==> config.mk <==
export PLATFORM = ihp-sg13g2
export DESIGN_NAME = fetch_buffer
export DESIGN_NICKNAME = d
export VERILOG_FILES = /design/src/rtl/fetch_pkg.sv /design/src/rtl/fetch_buf_ram.sv /design/src/rtl/fetch_buffer.sv
export SDC_FILE = /design/constraint.sdc
export NUM_CORES = 1
export LEC_CHECK = 0
export ABC_AREA = 1
export ABC_CLOCK_PERIOD_IN_PS = 2700
export BUFFER_PORTS_ARGS = -buffer_cell sg13g2_buf_2
export CELL_PAD_IN_SITES_DETAIL_PLACEMENT = 1
export CELL_PAD_IN_SITES_GLOBAL_PLACEMENT = 1
export CORE_AREA = 20 20 370 373
export DETAILED_ROUTE_END_ITERATION = 10
export DIE_AREA = 0 0 390 393
export PLACE_DENSITY = 0.76
export SYNTH_ARGS = -nofsm -noshare
export SYNTH_HDL_FRONTEND = slang
export SYNTH_SLANG_ARGS = --single-unit
==> constraint.sdc <==
create_clock -name clk -period 2.7 [get_ports clk]
set_input_delay 0.405 -clock clk [delete_from_list [all_inputs] [get_ports clk]]
set_output_delay 0.405 -clock clk [all_outputs]
set_load 0.005 [all_outputs]
==> src/rtl/fetch_pkg.sv <==
// fetch_pkg: shared entry type and PC step for the fetch buffer
package fetch_pkg;
  localparam int FETCH_ADDR_W = 32;
  localparam int FETCH_WORD_SIZE = 4;
  localparam logic [FETCH_ADDR_W-1:0] PC_INC = FETCH_ADDR_W'(FETCH_WORD_SIZE);
  typedef struct packed {
    logic [FETCH_ADDR_W-1:0]      pc;
    logic [FETCH_WORD_SIZE*8-1:0] instr;
  } fetch_entry_t;
endpackage

==> src/rtl/fetch_buf_ram.sv <==
// fetch_buf_ram: entry storage, one write port, asynchronous read at the head
module fetch_buf_ram
  import fetch_pkg::*;
#(
  parameter int DEPTH = 8
) (
  input  logic                     clk,
  input  logic                     we,
  input  logic [$clog2(DEPTH)-1:0] waddr,
  input  fetch_entry_t             wdata,
  input  logic [$clog2(DEPTH)-1:0] raddr,
  output fetch_entry_t             rdata
);
  fetch_entry_t mem_q [DEPTH];
  always_ff @(posedge clk)
    if (we) mem_q[waddr] <= wdata;
  assign rdata = mem_q[raddr];
endmodule

==> src/rtl/fetch_buffer.sv <==
// fetch_buffer: in-order PC-tagged instruction buffer with credit-based fetch stall.
// Define FETCH_BUF_BYPASS_EN for a same-cycle fill-to-decode path when empty.
module fetch_buffer
  import fetch_pkg::*;
#(
  parameter int                     ADDR_WIDTH = FETCH_ADDR_W,
  parameter int                     WORD_SIZE  = FETCH_WORD_SIZE,
  parameter int                     DEPTH      = 8,
  parameter logic [ADDR_WIDTH-1:0]  RESET_PC   = '0
) (
  input  logic                       clk,
  input  logic                       reset,
  input  logic                       req_issue,
  output logic                       fetch_stall,
  input  logic                       fill_valid,
  input  logic [WORD_SIZE*8-1:0]     fill_data,
  input  logic                       flush,
  input  logic [ADDR_WIDTH-1:0]      flush_pc,
  output logic                       dec_valid,
  input  logic                       dec_ready,
  output logic [WORD_SIZE*8-1:0]     dec_instr,
  output logic [ADDR_WIDTH-1:0]      dec_pc,
  output logic [$clog2(DEPTH):0]     occupancy
);
  localparam int PW = $clog2(DEPTH);
  localparam int CW = PW + 2;
  logic [PW-1:0] head_q, head_d, tail_q, tail_d;
  logic [PW:0] occ_q, occ_d;
  logic [CW-1:0] out_q, out_d, drop_q, drop_d, live;
  logic [ADDR_WIDTH-1:0] npc_q, npc_d;
  logic empty, accept, byp, push, pop;
  fetch_entry_t head_e;
  fetch_buf_ram #(.DEPTH(DEPTH)) u_ram (
    .clk  (clk),
    .we   (push),
    .waddr(tail_q),
    .wdata('{pc: npc_q, instr: fill_data}),
    .raddr(head_q),
    .rdata(head_e)
  );
  always_comb begin
    empty = occ_q == '0;
    live = out_q - drop_q;
    fetch_stall = CW'(occ_q) + live >= CW'(DEPTH);
    accept = fill_valid && drop_q == '0 && !flush;
`ifdef FETCH_BUF_BYPASS_EN
    byp = empty && accept;
`else
    byp = 1'b0;
`endif
    dec_valid = !empty || byp;
    dec_pc = byp ? npc_q : head_e.pc;
    dec_instr = byp ? fill_data : head_e.instr;
    pop = !empty && dec_ready && !flush;
    push = accept && !(byp && dec_ready);
    occ_d = flush ? '0 : occ_q + (PW+1)'(push) - (PW+1)'(pop);
    head_d = flush ? '0 : head_q + PW'(pop);
    tail_d = flush ? '0 : tail_q + PW'(push);
    out_d = out_q + CW'(req_issue) - CW'(fill_valid);
    // reads issued in the flush cycle are folded into the discard count
    drop_d = flush ? out_d : (fill_valid && drop_q != '0) ? drop_q - CW'(1) : drop_q;
    npc_d = flush ? flush_pc : accept ? npc_q + PC_INC : npc_q;
    occupancy = occ_q;
  end
  always_ff @(posedge clk) begin
    if (reset) begin
      head_q <= '0;
      tail_q <= '0;
      occ_q  <= '0;
      out_q  <= '0;
      drop_q <= '0;
      npc_q  <= RESET_PC;
    end else begin
      head_q <= head_d;
      tail_q <= tail_d;
      occ_q  <= occ_d;
      out_q  <= out_d;
      drop_q <= drop_d;
      npc_q  <= npc_d;
    end
  end
  always_ff @(posedge clk) begin
    if (!reset) begin
      assert (!(req_issue && fetch_stall)) else $error("fetch issued while stalled");
      assert (!(fill_valid && out_q == '0)) else $error("fill with no read outstanding");
    end
  end
endmodule

Word level (Yosys, flattened, before mapping)
Memories as Yosys holds them, arrays and structs flattened. A register that Yosys moved wholly into a read port is not among the register bits.
Index checks and enable logic that the tools add are counted.
{"block": "totals", "regBits": 52, "ram_bits": 512, "output_inout_bits": 70, "memories": 1}
{"block": "classes", "add_sub_neg": 10, "magnitude_cmp": 1, "n_mux": 7, "reduce_logical": 13}
{"name": "u_ram.mem_q", "depth": 8, "width": 64, "rd": 1, "rd_ports_with_merged_regs": 1, "wr": 1, "line": "fetch_buf_ram.sv:14", "text": "fetch_entry_t mem_q [DEPTH];"}
{"cell": "$mux 32", "count": 2}
{"cell": "$add 32x3->32 const B", "count": 1}
{"cell": "$mux 5", "count": 2}
{"cell": "$add 3x1->3", "count": 2}
{"cell": "$add 4x5->5", "count": 1}
{"cell": "$add 5x1->5", "count": 1}
{"cell": "$ge 5x4->1 const B", "count": 1}
{"cell": "$logic_and 1x1->1", "count": 5}
{"cell": "$logic_not 5->1", "count": 1}
{"cell": "$reduce_bool 5->1", "count": 1}
{"cell": "$sub 5x1->5", "count": 1}
{"cell": "$sub 5x1->5 const B", "count": 1}
{"cell": "$sub 5x5->5", "count": 1}
{"cell": "$add 4x1->4", "count": 1}
{"cell": "$logic_not 4->1", "count": 1}
{"cell": "$reduce_bool 2->1", "count": 2}
{"cell": "$sub 4x1->4", "count": 1}
{"cell": "$mux 3", "count": 1}
{"cell": "$logic_not 1->1", "count": 2}
{"cell": "$mux 1", "count": 2}
{"cell": "$reduce_or 2->1", "count": 1}

Longest topological paths before layout
Gate-level depths: netlist of the first run.
{"block": "logic_depth", "depth_word": 6, "ltp_mapped": 20, "depth_no_buf": 15}

By module
From an unflattened synthesis of the first run, not the netlist that was laid out.
{"block": "hier_totals", "hier_cells": 3702, "hier_area_um2": 57803.9}
{"mod": "fetch_buf_ram", "n_inst": 1, "cells_per_inst": 3305, "area_each_um2": 52209.4, "seq_area_each_um2": 25082.3}
{"mod": "fetch_buffer", "n_inst": 1, "cells_per_inst": 397, "area_each_um2": 5594.5, "seq_area_each_um2": 2547.4}

Worst setup path after synthesis of the first run
No wires, ideal clock.
{"block": "synth_path", "path_type": "reg-to-reg", "from": "reg npc_q[3]", "to": "reg npc_q[28]", "arrival_time_ns": 2.041, "slack_ns": 0.533, "stages_incl_launch_ff": 19, "path_buffers": 4, "period_less_slack_ns": 2.167, "path_cell_list": "dfrbpq_1 buf_8 nand3_1 buf_4 nor3_2 nand4_1 nor3_2 nand4_1 nor3_2 nand4_1 buf_2 nor3_2 nand4_1 buf_4 nor3_2 nand2_1 xnor2_1 nand2_1 a21oi_1"}
{"block": "synth_via", "elab_chain_len": 3}
{"element": "start, declared", "line": "fetch_buffer.sv:30", "text": "logic [ADDR_WIDTH-1:0] npc_q, npc_d;"}
{"element": "start signal, assigned", "line": "fetch_buffer.sv:79", "text": "npc_q <= npc_d;"}
{"element": "$add 32x3->32", "line": "fetch_buffer.sv:62", "text": "npc_d = flush ? flush_pc : accept ? npc_q + PC_INC : npc_q;"}
{"element": "$mux 32 (2 in series)", "line": "fetch_buffer.sv:62"}
No other way between the ends. The select of a mux whose other input is x is not followed.
A chain may end at the register's enable or synchronous reset.

Worst setup path after layout of the first run
Ends and elaborated chain as after synthesis.

==> qor.yml, run 1 <==
drt:
  drt_iter0_markers: 850
  drc: 0
  vias_per_cell: 5.61
  wl_metal3_um: 46700
  wl_metal2_um: 56100
  wl_um: 104000
  dr_wl_metal4_um: 1290
  ant_nets: 0
  vias: 22526
  drt_pass1_iterations: 5
  wl_per_cell_um: 25.9
sta:
  tightest_slew_ns: 0.305
  fmax_mhz: 401
  period_needed_ns: 2.49
  final.period_utilization: 0.923
  slew_viol_final: 0
  fin_skew_ns: 0.00595
  hold_viol: 0
  relSlewSlack: 0.878
  drv_fanout: 1
  finalSetupViolations: 0
logic_synthesis:
  synth_comb_area_leader: "compound AO/OA/AOI/OAI gates"
  synth.distinct_cells: 26
  synth_most_common_cell: "o21ai_1"
  yosysTopAreaCell: "dfrbpq_1"
  synthSimpleGateAreaFrac: 0.123
  ys_ff_latch: 564
  synth_top_area_share: 0.569
  yosysWarnings: 1
  syn_inst: 3064
  muxShareOfSynthArea: 0.0239
  synth-compound-area-share: 0.211
  synth_area_leaders: "dfrbpq_1, o21ai_1, nand2_1, a21oi_1, buf_1"
  synthXorXnorAreaFrac: 0.00807
  yosysSeqAreaShare: 0.569
  avgSynthCellArea_um2: 15.9
  ys.flop_type: "dfrbpq_1"
  synth_common_cells: "o21ai_1, dfrbpq_1, nand2_1"
  syn_area_um2: 48600
clock_network:
  clockRootBuffer: "buf_16"
  clk_pin_slew_worst_paths_ns: 0.03
  cts_buffer_depth: 3
  ctsHoldBuffers: 0
  cts_tree: "done"
  cts_made_buffers: 88
  cts.sinks: 564
  clk_latency_ns: 0.34
  h-tree-depth: 4
worst_setup_path:
  critPathSlowestCell: "dfrbpq_1"
  cpMostUsedCell: "nor3_2"
  path_delay_family: "simple AND/OR/NAND/NOR gates"
  critPathArrivalTime_ns: 2.70
  max_stage_delay_ns: 0.21
  critPathKind: "reg -> reg"
  worstSetupEndpointType: "flop"
  worst-path-buf-inv: 3
  crit_fanout: 5
  start_kind: "flop"
  cp.required_ns: 2.91
  path_cells: "nand3_1, nor3_2, nand4_1, buf_2, nor3_2, nand4_1, buf_2, nor3_2, nand4_1, nor3_2, nand4_1, buf_2, nor3_2, nand2_1, xnor2_1, nand2_1, a21oi_1"
global_route:
  overflow: 0
  antenna_found_initial: 0
  grt_usage: 0.0880
  grt_pass1_vias: 24086
  grt_pass1_wl_um: 163000
  grt_max_degree: 17
floorplanning:
  fp.dieH_um: 393
  taps: 0
  die_w_um: 390
  die_area_um2: 153000
  ios: 140
  core-area_um2: 122000
  start_util: 0.400
  rows: 92
status:
  violations: "fanout limit"
  status: "finished, violations left"
min_path:
  worst_hold_path_type: "in -> reg"
power:
  powerDensity_nw_per_um2: 377
  p_leak_uw: 3.78
  ir_worst_vdd_mv: 9.65
  p_total_uw: 22400
finish:
  num-nets-final: 4080
  drive_gt1_frac: 0.0707
  insertedDiodeCount: 0
  postLayoutCoreUtil: 0.490
  area_growth_pct: 22.7
placement:
  place_congestion: 0.505
  dp_hpwl_um: 78300
  io_buffers: 139
job:
  drv_cap: 0
## sequential cells by signal (all words and copies together), names as in the netlist
register,cells
u_ram.mem_q,512
npc_q,32
drop_q,5
out_q,5
occupancy,4
head_q,3
tail_q,3
## final timing paths
path / to / slack (ns) / cells past startpoint / startpoint
setup / recovery: npc_q[28]$_SDFFE_PP0P_ / 0.21 / 17 / npc_q[3]$_SDFFE_PP0P_
hold reg to reg: u_ram.mem_q[3][21]$_DFFE_PP_ / 0.29 / 2 / u_ram.mem_q[3][21]$_DFFE_PP_
hold / removal: npc_q[14]$_SDFFE_PP0P_ / 0.26 / 2 / reset
setup reg to reg: npc_q[28]$_SDFFE_PP0P_ / 0.21 / 17 / npc_q[3]$_SDFFE_PP0P_
## metrics by stage
step | instances | TNS [ns] | worst slack, ns | hold slack (ns) | instance area (um^2)
6_report | 4018 | 0 | 0.208 | 0.259 | 59600
5_1_grt | 4018 | -0.0311 | -0.0252 | 0.206 | 59600
4_1_cts | 4012 | 0 | 0.0550 | 0.204 | 59500
3_5_place_dp | 3914 | 0 | 0.0844 | 0.281 | 55100
3_3_place_gp | 3914 | 0 | 0.164 | 0.277 | 55100
2_1_floorplan | 3627 | 0 | 0.533 | 0.268 | 52700
## placed cells by master (no fill, tap or decap), types with 8 or more instances in the layout
| master | instances |
|---|---|
| o21ai_1 | 859 |
| dfrbpq_1 | 564 |
| tiehi | 564 |
| nand2_1 | 503 |
| buf_1 | 373 |
| a21oi_1 | 237 |
| nor2_1 | 235 |
| inv_1 | 229 |
| buf_2 | 164 |
| buf_16 | 97 |
| mux2_1 | 64 |
| nand3_1 | 23 |
| xnor2_1 | 22 |
| a22oi_1 | 21 |
| nor3_1 | 10 |
| buf_4 | 8 |
## final cells by class
cell class,instances,area (um^2)
repair buffers,550,4430
flip-flops and latches,564,27600
inverters,230,1250
fillers,8420,61900
clock buffers,97,4400
tie cells,564,4090
multi-input cells,2012,17800
clock inverters,1,10.9
## routing by layer
layer | global-route usage | vias up | part of all wire
Metal5 | 0 | - | 0
Metal1 | - | 12003 | -
Metal4 | 0.000796 | 0 | 0.012
Metal3 | 0.145 | 175 | 0.45
Metal2 | 0.213 | 10348 | 0.54
## what timing repair did
item                                   4_1_cts  5_1_grt
gates resized for setup                      0        3
setup buffers                                0        6
setup endpoints to repair                    0       23
endpoints found under the hold margin        0        0
## power breakdown
group          total (uW)  internal (uW)  switching (uW)
clock network        7840           5220            2620
registers           12500          12200             238
logic                2140            931            1210
total               22400          18400            4060
## logic make-up after synthesis
family          count (synthesis)
compound gates               1123
simple gates                  798
flops                         564
buf+inv                       487
mux                            64
xor+xnor                       27
other cells                     1
## worst reg2reg max path, delay by kind of cell (launching register included)
kind	cells	stage delay, ns
buf+inv	3	0.36
flops	1	0.21
compound gates	1	0.07
simple gates	12	1.64
xor+xnor	1	0.09
(Power assumes the default switching activity.)
==> inputs of run 2 (changes only) <==
ABC_AREA = 0   (was 1)
CORE_AREA = 20 20 371 374   (was 20 20 370 373)
CTS_CLUSTER_SIZE = 4   (was not set)
DIE_AREA = 0 0 391 394   (was 0 0 390 393)
PLACE_DENSITY = 0.71   (was 0.76)
==> run 2 against run 1 <==
Effect of this change: the run still ends with fanout limit unresolved; clock-buffer cell count grew 106; synthesized area rose by 0.55%; critical path type is now reg -> out; first-iteration DRC count shrank 33%; register-to-register slack improved by 0.40 ns; sequential power about the same; clock skew grew 0.0042 ns; setup slack better by 0.17 ns; synthesized cell count fell by 40%; utilization increased by 2.3 points.
==> qor.yml, run 2 <==
status:
  status: "finished, violations left"
  violations: "fanout limit"
power:
  powerDensity_nw_per_um2: 462  # +23%
  p_leak_uw: 4.00  # +5.8%
  ir_worst_vdd_mv: 10.4  # +7.5%
drt:
  drt_iter0_markers: 567  # -33%
  vias: 16008  # -29%
  wl_per_cell_um: 35.4  # +37%
  vias_per_cell: 5.85  # +4.4%
  drc: 0  # unchanged
  wl_um: 96700  # -7.1%
  ant_nets: 0  # unchanged
  drt_pass1_iterations: 4  # -1
job:
  drv_cap: 0  # unchanged
finish:
  layoutNonFillerInstCount: 2735  # -32%
  drive_gt1_frac: 0.145  # +0.0745
  area_growth_pct: 28.0
  layout_common_cells: "mux2_1, dfrbpq_1, tiehi"
  num-nets-final: 2794  # -32%
  postLayoutCoreUtil: 0.513  # +0.0227
  biggestRegsByFlops: "u_ram.mem_q: 512 flops, npc_q: 32 flops"
  mostFrequentLayoutCell: "mux2_1"
  num-fill-cells: 7012  # -17%
  insertedDiodeCount: 0  # unchanged
  largest_register_ffs: 512  # unchanged
  regMostFlops: "u_ram.mem_q"
worst_setup_path:
  critPathArrivalTime_ns: 1.92  # -0.78 ns
  crit_fanout: 6  # +1
  cp.required_ns: 2.30  # -0.61 ns
  cpMostUsedCell: "xnor2_1"
  start_kind: "flop"
  max_stage_delay_ns: 0.25  # +0.04 ns
  critPathSlowestCell: "dfrbpq_1"
  path_cells: "xnor2_1, xnor2_1, a21o_1, and3_1, or4_2, nand4_1, a22oi_1, buf_2"
  r2r_cells: 6  # -11
  worstSetupEndpointType: "output pin"
  critPathKind: "reg -> out"
sta:
  finalSetupViolations: 0  # unchanged
  relSlewSlack: 0.757  # -0.121
  drv_fanout: 1  # unchanged
  fmax_mhz: 431  # +7.4%
  final.period_utilization: 0.859  # -0.0635
  period_needed_ns: 2.32  # -0.171 ns
  tns_ns: 0  # unchanged
  hold_viol: 0  # unchanged
  fin_skew_ns: 0.0102  # +0.00421 ns
  fin_ws_ns: 0.380  # +0.171 ns
  tightest_slew_ns: 0.608  # +0.303 ns
  slew_viol_final: 0  # unchanged
  rsz0062_at_grt: "false"
  hold_ws_ns: 0.209  # -0.0506 ns
logic_synthesis:
  synth.distinct_cells: 39  # +50%
  ys_ff_latch: 564  # unchanged
  yosysWarnings: 1  # unchanged
  synth_top_area_share: 0.566  # -0.00314
  synth_common_cells: "mux2_1, dfrbpq_1, mux4_1"
  synth_area_leaders: "dfrbpq_1, mux2_1, mux4_1, buf_8, buf_1"
  syn_area_um2: 48800  # +0.55%
  ys.flop_type: "dfrbpq_1"
  synth_most_common_cell: "mux2_1"
  yosysSeqAreaShare: 0.566  # -0.00314
  syn_inst: 1836  # -40%
  avgSynthCellArea_um2: 26.6  # +68%
  yosysTopAreaCell: "dfrbpq_1"
floorplanning:
  rows: 92  # unchanged
  fp.dieH_um: 394  # +0.25%
  die_w_um: 391  # +0.26%
  ios: 140  # unchanged
  taps: 0  # unchanged
  start_util: 0.401  # +0.00111
  core-area_um2: 122000  # +0.27%
  die_area_um2: 154000  # +0.51%
min_path:
  hold_depth: 3  # +1
  worst_hold_path_type: "in -> reg"
clock_network:
  h-tree-depth: 5  # +1
  cts_buffer_depth: 4  # +1
  cts.sinks: 564  # unchanged
  clk_pin_slew_worst_paths_ns: 0.02  # about the same
  cts_setup_buffers: 0  # unchanged
  clockRootBuffer: "buf_16"
  cts_tree: "done"
  cts_made_buffers: 190  # +120%
  postCtsResizedCells: 0  # unchanged
  clk_latency_ns: 0.40  # +0.06 ns
  ctsHoldBuffers: 0  # unchanged
placement:
  place_congestion: 0.504  # -0.30%
  place_ws_ns: 0.445  # +0.361 ns
  dp_hpwl_um: 70100  # -10%
  dp.cells: 2532  # -35%
  io_buffers: 139  # unchanged
global_route:
  antenna_found_initial: 0  # unchanged
  grt_max_degree: 17  # unchanged
  overflow: 0  # unchanged
  grt_usage: 0.0819  # -0.00616
  grt_pass1_wl_um: 147000  # -10%
  grt_pass1_vias: 18542  # -23%
-- run 2: logic make-up (layout without fill, tap and decap cells) --
logic type,after synthesis,after routing,share of synthesized area
muxes,696,696,0.311
DFF,564,564,0.566
buffers and inverters,228,564,0.0532
and+or+nand+nor,219,219,0.0400
AOI/OAI and AO/OA,78,78,0.0152
xor gates and xnor gates,50,50,0.0149
other,1,564,0.000149
-- run 2: power by group --
group          switching (uW)  internal (uW)
Combinational             794           1060
Sequential                247          12200
Clock                    3750          10900
Total                    4790          24100
-- run 2: area by class of cell --
class | instances | area [um^2] | area share
clock buffer | 203 | 9210 | 0.147
tie | 564 | 4090 | 0.0655
sequential | 564 | 27600 | 0.442
multi-input combinational | 1043 | 18600 | 0.298
inverter | 12 | 65.3 | 0.00104
timing repair buffer | 349 | 2920 | 0.0467
-- run 2: per-layer routing --
layer   vias up  track usage  wire length, um
Metal2     7484        0.202            53500
Metal1     8449            -                -
Metal5        -            0                0
Metal3       75        0.132            42900
Metal4        0     0.000136              370
-- run 2: final timing paths --
kind | from | end | slack (ns)
worst max-delay path | out_q[1]$_SDFF_PP0_ | fetch_stall | 0.38
worst min-delay path | flush_pc[18] | npc_q[18]$_SDFFE_PP0P_ | 0.21
worst max register to register | drop_q[1]$_SDFFE_PP0P_ | u_ram.mem_q[3][49]$_DFFE_PP_ | 0.61
worst min register to register | u_ram.mem_q[1][36]$_DFFE_PP_ | u_ram.mem_q[1][36]$_DFFE_PP_ | 0.28
-- run 2: per-stage QoR --
step,power [uW],area [um^2]
global placement,14300,53300
global route,29700,62500
CTS,29000,62500
floorplan,13700,52900
finish,28900,62500
detailed placement,14400,53300
-- run 2: worst max-delay path, delay by kind of cell, from the launching register on --
family,cells,cell delay [ns]
and+or+nand+nor,3,0.46
AOI/OAI and AO/OA,2,0.32
xor gates and xnor gates,2,0.37
buffers and inverters,1,0.11
DFF,1,0.25
==> inputs of run 3 (changes only) <==
CTS_BUF_LIST = sg13g2_buf_2   (was not set)
==> run 3 against run 2 <==
Effect of this change: the flow still finishes with violations (fanout limit); sequential cell count unchanged; utilization decreased by 4.9 points; critical path depth did not move; non-clock buffer count rose by 74; clock power is 74% lower; global-route usage down 0.20 points; combinational power up 3%; sequential share of layout area is 4.7 points higher; register-to-register slack about the same.
==> qor.yml, run 3 (same netlist as run 2, synthesis figures left out) <==
global_route:
  grt_pass1_wl_um: 144000  # -1.9%
  overflow: 0  # unchanged
  grt_max_degree: 17  # unchanged
  grt_pass1_vias: 18776  # +1.3%
  antenna_found_initial: 1  # +1
  grt_usage: 0.0798  # -0.00204
finish:
  num-fill-cells: 7519  # +7.2%
  drive_gt1_frac: 0.147  # +0.00168
  postLayoutCoreUtil: 0.464  # -0.0489
  num-nets-final: 2875  # +2.9%
  insertedDiodeCount: 0  # unchanged
  area_growth_pct: 15.8
  largest_register_ffs: 512  # unchanged
  regMostFlops: "u_ram.mem_q"
  layoutNonFillerInstCount: 2840  # +3.8%
  layout_common_cells: "mux2_1, tiehi, dfrbpq_1"
  biggestRegsByFlops: "u_ram.mem_q: 512 flops, npc_q: 32 flops"
  mostFrequentLayoutCell: "mux2_1"
drt:
  drt_pass1_iterations: 4  # unchanged
  wl_per_cell_um: 33.5  # -5.4%
  drc: 0  # unchanged
  vias: 16188  # +1.1%
  ant_nets: 0  # unchanged
  vias_per_cell: 5.70  # -2.6%
  wl_um: 95000  # -1.8%
  drt_iter0_markers: 538  # -5.1%
clock_network:
  cts_made_buffers: 197  # +3.7%
  clockRootBuffer: "buf_2"
  cts_buffer_depth: 4  # unchanged
  h-tree-depth: 5  # unchanged
  clk_pin_slew_worst_paths_ns: 0.06  # +0.04 ns
  cts_tree: "done"
  cts.sinks: 564  # unchanged
  clk_latency_ns: 0.73  # +0.33 ns
sta:
  fin_skew_ns: 0.0441  # +0.0339 ns
  hold_viol: 0  # unchanged
  tightest_slew_ns: 0.595  # -0.0136 ns
  relSlewSlack: 0.763  # +0.00544
  final.period_utilization: 0.933  # +0.0737
  rsz0062_at_grt: "true"
  hold_ws_ns: 0.253  # +0.0441 ns
  drv_fanout: 1  # unchanged
  slew_viol_final: 0  # unchanged
  finalSetupViolations: 0  # unchanged
  fmax_mhz: 397  # -7.9%
  period_needed_ns: 2.52  # +0.199 ns
floorplanning:
  rows: 92  # unchanged
  die_w_um: 391  # unchanged
  core-area_um2: 122000  # unchanged
  fp.dieH_um: 394  # unchanged
  taps: 0  # unchanged
  die_area_um2: 154000  # unchanged
  start_util: 0.401  # unchanged
  ios: 140  # unchanged
worst_setup_path:
  worstSetupEndpointType: "output pin"
  crit_fanout: 6  # unchanged
  path_delay_family: "simple AND/OR/NAND/NOR gates"
  cpMostUsedCell: "xnor2_1"
  max_stage_delay_ns: 0.23  # -0.02 ns
  critPathKind: "reg -> out"
  cp.required_ns: 2.30  # about the same
  worst-path-buf-inv: 1  # unchanged
  critPathSlowestCell: "dfrbpq_2"
  path_cells: "xnor2_1, xnor2_1, a21o_1, nand3_1, and4_1, nor4_1, a22oi_1, buf_2"
  critPathArrivalTime_ns: 2.11  # +0.19 ns
  start_kind: "flop"
min_path:
  worst_hold_path_type: "in -> reg"
placement:
  dp_hpwl_um: 70100  # unchanged
  io_buffers: 139  # unchanged
  place_congestion: 0.504  # unchanged
  dp.cells: 2532  # unchanged
power:
  p_leak_uw: 4.17  # +4.1%
  powerDensity_nw_per_um2: 318  # -31%
  ir_worst_vdd_mv: 7.32  # -29%
status:
  violations: "fanout limit"
  status: "finished, violations left"
job:
  drv_cap: 0  # unchanged
==> run 3: changes by cell type in the layout (fill, tap and decap cells not counted) <==
| cell | delta |
|---|---|
| inv_1 | +22 |
| and3_1 | -1 |
| buf_8 | +1 |
| inv_2 | +3 |
| and3_2 | +1 |
| buf_2 | +215 |
| buf_1 | -4 |
| dfrbpq_1 | -3 |
| dlygate4sd3_1 | +71 |
| buf_16 | -203 |
| dfrbpq_2 | +3 |
==> run 3: area by class of cell <==
type / instances / area [um^2] / share of cell area
clock inverter: 25 / 142 / 0.00250
multi-input combinational: 1043 / 18600 / 0.329
clock buffer: 209 / 1900 / 0.0335
timing repair buffer: 423 / 4130 / 0.0730
sequential: 564 / 27600 / 0.489
inverter: 12 / 65.3 / 0.00115
tie: 564 / 4090 / 0.0724
==> run 3: where the power goes <==
| part | switching, uW | internal (uW) |
|---|---|---|
| combinational | 796 | 1120 |
| sequential | 242 | 12100 |
| clock | 2210 | 1550 |
==> run 3: repair_timing <==
item / 4_1_cts / 5_1_grt
gates cloned: 0 / 0
pin swaps: 0 / 6
hold buffers: 69 / 2
setup buffers: 0 / 3
endpoints found under the setup margin: 10 / 29
gates resized for setup: 1 / 12
hold endpoints to repair: 300 / 4
==> run 3: path summary, 6_finish.rpt <==
path	cells after the start	slack [ns]	to	start
setup / recovery	8	0.18	fetch_stall	out_q[1]$_SDFF_PP0_
hold / removal	4	0.25	npc_q[11]$_SDFFE_PP0P_	flush_pc[11]
setup reg to reg	6	0.60	u_ram.mem_q[3][54]$_DFFE_PP_	drop_q[1]$_SDFFE_PP0P_
hold reg to reg	2	0.29	u_ram.mem_q[1][36]$_DFFE_PP_	u_ram.mem_q[1][36]$_DFFE_PP_
==> run 3: tightest hold or removal path: cells and delay by family <==
kind,cells,cell delay (ns)
buffers and inverters,2,0.44
and+or+nand+nor,1,0.05
AOI/OAI and AO/OA,1,0.05
==> run 3: routing by layer <==
metal,share of wire,routed length (um),up-vias,GRT usage
Metal3,0.45,42800,77,0.133
Metal4,0.0068,647,2,0.000518
Metal5,0.00015,14,-,0
Metal2,0.54,51500,7537,0.191
Metal1,-,-,8572,-
==> run 3: metrics by stage <==
| stage | total power (uW) | setup slack, ns | setup TNS, ns | area, um^2 |
|---|---|---|---|---|
| after floorplan | 13700 | 1.07 | 0 | 52900 |
| after global routing | 18700 | -0.0703 | -0.0703 | 56600 |
| after detailed placement | 14400 | 0.445 | 0 | 53300 |
| after CTS | 18100 | 0.00225 | 0 | 56500 |
| final | 18000 | 0.181 | 0 | 56600 |
| after global placement | 14300 | 0.468 | 0 | 53300 |
